$ cat src/rtl/usr_burst.sv
// rtl/usr_burst.sv - universal shift register with autonomous burst sequencer
module usr_burst #(
  parameter int N  = 8,
  parameter int LW = 4
) (
  input  logic          clk,
  input  logic          rst,
  input  logic          start,
  input  logic [2:0]    mode,
  input  logic [LW-1:0] len,
  input  logic          sin,
  input  logic [N-1:0]  pin,
  output logic          busy,
  output logic          done,
  output logic          sout,
  output logic [N-1:0]  pout
);

  localparam logic [2:0] M_HOLD = 3'b000;
  localparam logic [2:0] M_SHL  = 3'b001;
  localparam logic [2:0] M_SHR  = 3'b010;
  localparam logic [2:0] M_LOAD = 3'b011;
  localparam logic [2:0] M_ROL  = 3'b100;
  localparam logic [2:0] M_ROR  = 3'b101;
  localparam logic [2:0] M_ASR  = 3'b110;

  typedef enum logic [1:0] {S_IDLE, S_RUN, S_DONE} state_t;

  state_t        state, state_nx;
  logic [N-1:0]  q, q_nx;
  logic [LW-1:0] rem, rem_nx;
  logic [2:0]    mode_r, mode_nx;
  logic          dir, dir_nx;  // 1 = right-going, sout taps q[0]

  function automatic logic [N-1:0] step(input logic [2:0] m, input logic [N-1:0] v,
                                        input logic s);
    case (m)
      M_SHL:   step = {v[N-2:0], s};
      M_SHR:   step = {s, v[N-1:1]};
      M_ROL:   step = {v[N-2:0], v[N-1]};
      M_ROR:   step = {v[0], v[N-1:1]};
      M_ASR:   step = {v[N-1], v[N-1:1]};
      default: step = v;
    endcase
  endfunction

  always_comb begin
    state_nx = state;
    q_nx     = q;
    rem_nx   = rem;
    mode_nx  = mode_r;
    dir_nx   = dir;
    case (state)
      S_IDLE, S_DONE: begin
        state_nx = S_IDLE;
        if (start) begin
          state_nx = S_DONE;
          case (mode)
            M_SHL, M_SHR, M_ROL, M_ROR, M_ASR: begin
              dir_nx = (mode == M_SHR) || (mode == M_ROR) || (mode == M_ASR);
              if (len != '0) begin
                mode_nx  = mode;
                rem_nx   = len;
                state_nx = S_RUN;
              end
            end
            M_LOAD: begin
              q_nx   = pin;
              dir_nx = 1'b0;
            end
            default: dir_nx = 1'b0;
          endcase
        end
      end
      S_RUN: begin
        q_nx   = step(mode_r, q, sin);
        rem_nx = rem - LW'(1);
        if (rem == LW'(1)) state_nx = S_DONE;
      end
      default: state_nx = S_IDLE;
    endcase
  end

  always_ff @(posedge clk) begin
    if (!rst) begin
      state  <= S_IDLE;
      q      <= '0;
      rem    <= '0;
      mode_r <= M_HOLD;
      dir    <= 1'b0;
    end else begin
      state  <= state_nx;
      q      <= q_nx;
      rem    <= rem_nx;
      mode_r <= mode_nx;
      dir    <= dir_nx;
    end
  end

  assign busy = (state == S_RUN);
  assign done = (state == S_DONE);
  assign sout = dir ? q[0] : q[N-1];
  assign pout = q;

endmodule

$ cat config.mk
export PLATFORM = asap7
export DESIGN_NAME = usr_burst
export DESIGN_NICKNAME = d
export VERILOG_FILES = /design/src/rtl/usr_burst.sv
export SDC_FILE = /design/constraint.sdc
export NUM_CORES = 1
export LEC_CHECK = 0
export BUFFER_PORTS_ARGS = -buffer_cell BUFx2_ASAP7_75t_R
export CAP_MARGIN = 10
export CORE_MARGIN = 1
export CORE_UTILIZATION = 55
export CORNER = BC
export DETAILED_ROUTE_END_ITERATION = 10
export GPL_ROUTABILITY_DRIVEN = 0
export PLACE_DENSITY = 0.86
export SYNTH_ARGS = -nofsm -noshare
export SYNTH_HDL_FRONTEND = slang
export SYNTH_SLANG_ARGS = --single-unit
$ cat constraint.sdc
# times in ps, capacitances in fF
create_clock -name clk -period 470 [get_ports clk]
set_input_delay 94 -clock clk [delete_from_list [all_inputs] [get_ports clk]]
set_output_delay 94 -clock clk [all_outputs]
set_load 1 [all_outputs]
Word level (Yosys, flattened, before mapping). Index checks and enable logic that the tools add are counted. Widths: inputs -> output; s select.

Input bits: 19. Register bits: 18.

Reduce and logical (&&, ||, !) cells: 12. Add/subtract/negate cells: 1. Muxes and demuxes: 15. Eq/ne operators: 22.

Operators with widths (number): $pmux 8 s5 (1); $eq 3x3->1 const B (6); $mux 8 (2); $pmux 8 s2 (1); $mux 4 (3); $reduce_and 4->1 (3); $eq 3x2->1 const B (3); $mux 2 (4); $pmux 4 s2 (1); $eq 3x1->1 const B (2); $ne 2x1->1 const B (3); $ne 2x2->1 const B (3); $ne 6x1->1 const B (1); $ne 5x1->1 const B (1); $reduce_and 5->1 (1); $reduce_or 5->1 (1); $eq 4x1->1 const B (1); $pmux 2 s2 (1); $reduce_bool 4->1 (1); $sub 4x1->4 const B (1); $eq 2x1->1 const B (1); $eq 2x2->1 const B (1); $logic_not 2->1 (1); $logic_or 1x1->1 (2); 4 further kinds (5).

Depth between registers and ports, before layout. Gate-level depths: netlist (run 1).

Depth in word-level cells: 5. Depth in mapped cells: 7.

Worst setup path before layout (run 1). OpenSTA, ideal clock, no wires.

Path type: in2reg. Start: input port len[3]. End: register rem[2]. Path slack: 246.5 ps. Stages: 6. Setup time: 15.0 ps. Required time: 455.0 ps. Arrival: 208.5 ps. Path through: OR4x1 > AND4x1 > BUFx3 > OR3x1 > NAND2x1 > OA21x2.

Longest elaborated chain between the ends: 3.

Ends and longest elaborated chain: from (decl) (line 10) `input logic [LW-1:0] len,`; $reduce_bool 4->1 (line 61) `if (len != '0) begin`; $ne 2x2->1 (no line); $reduce_and 4->1 (no line); to (signal assigned) (line 94) `rem <= rem_nx;`; to (decl) (line 31) `logic [LW-1:0] rem, rem_nx;`.

Every way passes these cells. A chain may end at the register's enable or synchronous reset.

Worst setup path after layout (run 1).
Start: register state[0]. End: output port busy.

Longest elaborated chain between the ends: 1.

Ends and longest elaborated chain: from (decl) (line 29) `state_t state, state_nx;`; from (signal assigned) (line 92) `state <= state_nx;`; $eq 2x1->1 (line 100) `assign busy = (state == S_RUN);`; to (decl) (line 13) `output logic busy,`.

Every way passes these cells.

==> metrics.cfg, run 1 <==
[floorplanning]
die_area_um2=59.2
die_w_um=7.69
initial_utilization=0.588
die_h_um=7.69
num_rows=20
io-pin-count=30
core_area_um2=30.3

[sta]
drv_slew=0
hold_viol=0
finalClockSkew_ps=2.05
finalSetupViolCount=0
period_share=0.597
rsz0062_at_grt=no
fin_crit_ps=281
tns_ps=0
worstMarginPinSlew_ps=51.8
slew-limit-headroom=0.838
fmax_ghz=3.56

[critical_path]
slowest_delay_ps=53
path_cells=INVx1 > NAND2x2 > INVx2 > BUFx2
worstPathMaxFanout=16
cp.arrival_ps=187
critPathSlowestCell=DFFHQNx1
required_ps=376
end_kind=primary output
start_kind=flop
critical_path_class=reg2out

[global_route]
grt_usage=0.0736
grt_overflow=0
grt_pass1_vias=1388
grt_max_degree=20
grt_pass1_wl_um=571

[cells_and_area]
drive_gt1_frac=0.429
finish.utilization=0.673
ff_latch_area_um2=5.25
fillers=186
area_growth_pct=14.5
diodes=0
fin_nets=198
instances_no_fill=217
final_area_um2=20.4
multi_input_area_um2=10.8

[synth]
synthAdderAreaFrac=0
synth-seq-cells=18
synth_comb_area_leader=compound AO/OA/AOI/OAI gates
yosysSeqAreaShare=0.295
synth_xor_area_frac=0.00900
synth_cell_types=28
synth_compound_area_frac=0.325
syn_nets=172
synth-simple-area-share=0.272
yosysWarnings=1
synthesis.instances=153
synth_async_sr_flop_share=0
postSynthAreaPerCell_um2=0.116
synth_ff_type=DFFHQNx1
syn_area_um2=17.8

[clocking]
cts-root-buf=BUFx2
tritoncts=built
cts_setup_buffers=0
cts-hold-fix-buffers=0
cts-resized-gates=0
clockBufferDepth=2
cts-buffers-inserted=3
cts_sinks=18
cts_max_level=1
clk_latency_ps=33
clk_pin_slew_worst_paths_ps=21

[power_and_ir_drop]
peakVddDrop_mv=3.66
power.total_uw=159
pwr_density_cell_nw_per_um2=7800
power.leakage_nw=13.0

[job]
drv_cap=0

[route]
drc_errors=0
drt_iter0_markers=44
wl_per_cell_um=1.57
vias=1415
ant_nets=0
vias_per_cell=6.52
totalWireLength_um=341
first_pass_iters=4

[placement]
hpwlAfterDp_um=272
placed_cells=214
port_buffers=29
place_area_um2=20.2

[run_status]
status=finished, final reports clean

[worst_hold_path]
hold_path.class=reg2reg

path summary, 6_finish.rpt:
path / start / to / slack (ps) / cells past startpoint
max: state[0] / busy / 189 / 4
max reg2reg: state[0] / rem[3] / 269 / 6
min: pout[5] / pout[5] / 57 / 2
min reg2reg: pout[5] / pout[5] / 57 / 2
cells by family after synthesis:
logic type / Yosys count
flops: 18
simple gates: 52
compound gates: 55
buf+inv: 27
xor+xnor: 1
per-layer routing:
metal,routed length (µm),track usage,share of wire,vias to the layer above
M1,-,-,-,587
M5,11,0.0281,0.032,0
M4,30,0.0191,0.088,13
M6,0,0,0,0
M2,124,0.149,0.36,742
M3,173,0.159,0.51,73
M7,0,0,0,-
worst max-delay path: cells and delay by family, from the launching register on:
family | cells | cell delay (ps)
buf+inv | 3 | 69
simple gates | 1 | 30
flops | 1 | 53
cells in the final DEF (no fill, tap or decap), types with 5 or more instances in the layout:
cell and instances:
AND3x1 5, BUFx2 32, NAND2x1 18, OA21x2 11, AND2x2 7, OA211x2 19
OR3x1 6, DFFHQNx1 18, NOR2x1 5, AO21x1 17, INVx1 17
Yosys cell counts, drive strengths merged (2+ instances only):
cell type   n  share of area
INV        19          0.048
NAND2      19          0.097
OA211      19           0.12
DFFHQN     18           0.29
AO21       17          0.083
OA21       11          0.063
AND2        8          0.043
BUF         8          0.052
OR3         7          0.035
AND3        5          0.025
NOR2        5          0.025
OR4         4          0.023
AO32        3          0.020
AND4        2          0.011
AOI21       2          0.013
OAI21       2          0.013
power by group:
group / switching, mW / total, mW / internal (mW)
Clock: 0.0172 / 0.0260 / 0.00875
Sequential: 0.00705 / 0.0740 / 0.0669
Combinational: 0.0283 / 0.0590 / 0.0308
per-stage QoR:
step	setup WS [ps]	hold slack (ps)
6_report	189	57.2
4_1_cts	191	57.4
5_1_grt	183	58.8
3_3_place_gp	229	56.0
2_1_floorplan	246	53.4
3_5_place_dp	227	56.0
area by class of cell:
cell class | count | share of cell area
Clock buffer | 3 | 0.0107
Inverter | 19 | 0.0422
Tap cell | 40 | 0.0572
Sequential cell | 18 | 0.257
Timing Repair Buffer | 29 | 0.104
Multi-Input combinational cell | 108 | 0.529
state kept, by name (all words and copies together), names as in the netlist:
| register | cells |
|---|---|
| dir | 1 |
| mode_r | 3 |
| pout | 8 |
| rem | 4 |
| state | 2 |
No activity file was read; power rests on OpenSTA's default activity.
==> run 2: changes to the inputs <==
- ABC_AREA: default -> 1
- PLACE_DENSITY: 0.86 -> 0.85
- clock period: 470 -> 260 ps (I/O delays scaled with it)
==> metrics.cfg, run 2 <==
[run_status]
status=finished, final reports clean

[critical_path]
worstPathMaxFanout=12
required_ps=208
start_kind=flop
cp.arrival_ps=182
regToRegStartpoint=state[1]
end_kind=primary output
critical_path_class=reg2out
setup.worst_path.start=state[1]

[clocking]
clk_latency_ps=34
cts_max_level=1
cts_setup_buffers=0
cts-hold-fix-buffers=0
clk_pin_slew_worst_paths_ps=23
tritoncts=built
clockBufferDepth=2
cts-root-buf=BUFx2
cts_sinks=18
cts-buffers-inserted=3
cts-resized-gates=0

[cells_and_area]
drive_gt1_frac=0.282
mostFrequentLayoutCells=OAI21x1, BUFx2, NOR2x1, NAND2x1
fillers=220
final_area_um2=25.0
diodes=0
fin_nets=236
area_growth_pct=13.5
largest_reg_flops=8

[synth]
synth_area_leaders=DFFHQNx1, OAI21x1, NOR2x1
synth_top_area_frac=0.239
syn_area_um2=22.0
syn_nets=207
synth_largest_area_cell=DFFHQNx1
synth_async_sr_flop_share=0
synth_ff_type=DFFHQNx1
postSynthAreaPerCell_um2=0.117
synth-seq-cells=18
yosysWarnings=1
synth_cell_types=27
yosysSeqAreaShare=0.239
synthesis.instances=188
synthTopCellsByCount=OAI21x1, NOR2x1, NAND2x1
yosysMostFrequentCell=OAI21x1

[power_and_ir_drop]
power.total_uw=339
pwr_density_cell_nw_per_um2=13600
peakVddDrop_mv=4.02
power.leakage_nw=14.4

[route]
drc_errors=0
ant_nets=0
totalWireLength_um=382
vias_per_cell=6.00
first_pass_iters=3
drt_iter0_markers=8
wl_per_cell_um=1.46
vias=1573

[worst_hold_path]
hold_path.class=in2reg
holdCritStartpoint=mode[2]

[sta]
slew-limit-headroom=0.761
drv_slew=0
finalSetupViolCount=0
hold_ws_ps=35.2
rsz0062_at_grt=no
tns_ps=0
finalClockSkew_ps=2.66
fmax_ghz=4.28
hold_viol=0
fin_crit_ps=234
period_share=0.898
worstMarginPinSlew_ps=76.3

[job]
drv_cap=0

[floorplanning]
initial_utilization=0.566
num_rows=23
io-pin-count=30
core_area_um2=38.9
die_w_um=8.32
die_area_um2=69.3
die_h_um=8.32

[global_route]
grt_pass1_wl_um=646
grt_pass1_vias=1546
grt_max_degree=17
grt_usage=0.0746
grt_overflow=0

[placement]
hpwlAfterDp_um=304
place_area_um2=24.6
port_buffers=29

==> run 2: cell type report <==
cell class	count	area (µm²)	share of cell area
Clock buffer	4	0.335	0.0134
Inverter	24	1.20	0.0479
Multi-Input combinational cell	137	14.4	0.576
Sequential cell	18	5.25	0.210
Tap cell	46	1.34	0.0537
Timing Repair Buffer	33	2.46	0.0987
==> run 2: worst max-delay path, cell delays in order (launching register included) <==
cell,delay (ps)
DFFHQNx1,69
INVx1,18
NOR2x1,13
BUFx3,26
BUFx2,19
==> run 2: metrics by stage <==
stage,std cells,setup WS [ps],util
2_1_floorplan,188,87.1,-
4_1_cts,262,26.4,0.642
6_report,262,26.4,0.642
3_5_place_dp,258,66.1,0.633
5_1_grt,262,19.1,0.642
3_3_place_gp,258,68.5,0.633
==> run 2: kinds of logic after synthesis <==
family	after synthesis	synth area share
XOR/XNOR	1	0.00729
flip-flops	18	0.239
buffers and inverters	33	0.108
AO/OA/AOI/OAI	63	0.319
AND/OR/NAND/NOR	73	0.327
==> run 2: routing by layer <==
layer  routed length (µm)  share of wire  up-vias  track usage
M1                      -              -      669            -
M2                    149           0.39      823        0.153
M3                    186           0.49       56        0.153
M4                     27          0.071       25       0.0238
M5                     19          0.050        0       0.0327
M6                      0              0        0            0
M7                      0              0        -            0
==> run 2: power breakdown <==
group	total [mW]	internal [mW]	switching, mW
combinational	0.143	0.0589	0.0837
sequential	0.137	0.121	0.0152
clock	0.0596	0.0249	0.0346
total	0.339	0.205	0.134
==> run 2: path summary, 6_finish.rpt <==
path | end | slack, ps | depth (start not counted)
worst max register to register | pout[3] | 64 | 7
worst min register to register | pout[3] | 51 | 3
worst min-delay path | mode_r[2] | 35 | 3
worst max-delay path | busy | 26 | 4
==> run 3: changes to the inputs <==
- MAX_ROUTING_LAYER: default -> M5
- RECOVER_POWER: default -> 100
==> metrics.cfg, run 3 (synthesized netlist as in run 2, its figures left out) <==
[run_status]
status=finished, final reports clean

[floorplanning]
die_w_um=8.32
initial_utilization=0.566
die_h_um=8.32
core_area_um2=38.9
io-pin-count=30
num_rows=23
die_area_um2=69.3

[global_route]
grt_max_degree=17
grt_overflow=0
grt_pass1_vias=1583
grt_pass1_wl_um=665
grt_usage=0.0976

[critical_path]
worstPathMaxFanout=12
start_kind=flop
end_kind=primary output
critical_path_class=reg2out
cp.arrival_ps=191
required_ps=208

[cells_and_area]
final_common_cell=BUFx2
drive_gt1_frac=0.255
mostFrequentLayoutCells=BUFx2, OAI21x1, NOR2x1, INVx1, NAND2x1
area_growth_pct=12.4
largest_reg_flops=8
diodes=0
fillers=224
fin_nets=236

[route]
drc_errors=0
ant_nets=0
wl_per_cell_um=1.47
vias=1597
vias_per_cell=6.10
drt_iter0_markers=26
first_pass_iters=2
totalWireLength_um=385

[clocking]
cts-buffers-inserted=3
cts_sinks=18
clk_latency_ps=34
cts_setup_buffers=0
tritoncts=built
cts-root-buf=BUFx2
cts-hold-fix-buffers=0
cts-resized-gates=0
clockBufferDepth=2
cts_max_level=1
clk_pin_slew_worst_paths_ps=24

[sta]
worstMarginPinSlew_ps=96.9
finalSetupViolCount=0
hold_ws_ps=34.3
fmax_ghz=4.12
finalClockSkew_ps=2.71
slew-limit-headroom=0.697
rsz0062_at_grt=no
period_share=0.934
tns_ps=0
fin_crit_ps=243
drv_slew=0
hold_viol=0

[power_and_ir_drop]
peakVddDrop_mv=3.82
power.leakage_nw=14.1
pwr_density_cell_nw_per_um2=13600

[worst_hold_path]
hold_path.class=in2reg

[placement]
hpwlAfterDp_um=306
port_buffers=29

[job]
drv_cap=0

run 3: cell types whose count changed in the layout (fill, tap and decap cells not counted):
cell	before	now
BUFx2	32	36
BUFx3	4	0
INVx1	18	22
INVx2	5	1
NAND2x1	19	20
NAND2x2	3	2
NOR2x1	26	27
NOR2x2	2	1
run 3: final timing paths:
check / start / end / slack [ps] / depth (start not counted)
min reg2reg: pout[4] / pout[4] / 54 / 3
min: mode[2] / mode_r[2] / 34 / 3
max reg2reg: state[1] / pout[3] / 42 / 7
max: state[1] / busy / 17 / 4
run 3: final cells by class:
cell class	instances	area, µm²	share of cell area
Multi-Input combinational cell	137	14.3	0.577
Inverter	24	1.14	0.0460
Timing Repair Buffer	33	2.41	0.0973
Tap cell	46	1.34	0.0542
Clock buffer	4	0.335	0.0136
Sequential cell	18	5.25	0.212
run 3: power breakdown:
part           total (mW)  leakage [nW]  switching (mW)  internal (mW)
Sequential          0.136          2.92          0.0147          0.121
Clock              0.0598         0.217          0.0348         0.0249
Combinational       0.141          11.0          0.0830         0.0575
Total               0.336          14.1           0.133          0.204
run 3: metrics by stage:
step	cells	area (µm²)	utilization	power, mW	worst slack (ps)
floorplan	188	22.0	-	0.265	87.1
global placement	258	24.6	0.633	0.283	68.4
detailed placement	258	24.6	0.633	0.284	66.6
CTS	262	25.0	0.642	0.341	25.9
global route	262	24.7	0.636	0.348	10.5
finish	262	24.7	0.636	0.336	17.3
run 3: per-layer routing:
layer / routed length [µm] / global-route usage
M2: 148 / 0.158
M3: 191 / 0.157
M4: 29 / 0.0244
M5: 17 / 0.0231
M6: 0 / -
M7: 0 / -
run 3: worst max-delay path: stages (launching register included):
cell,delay [ps]
DFFHQNx1,69
INVx1,17
NOR2x1,13
BUFx2,31
BUFx2,22
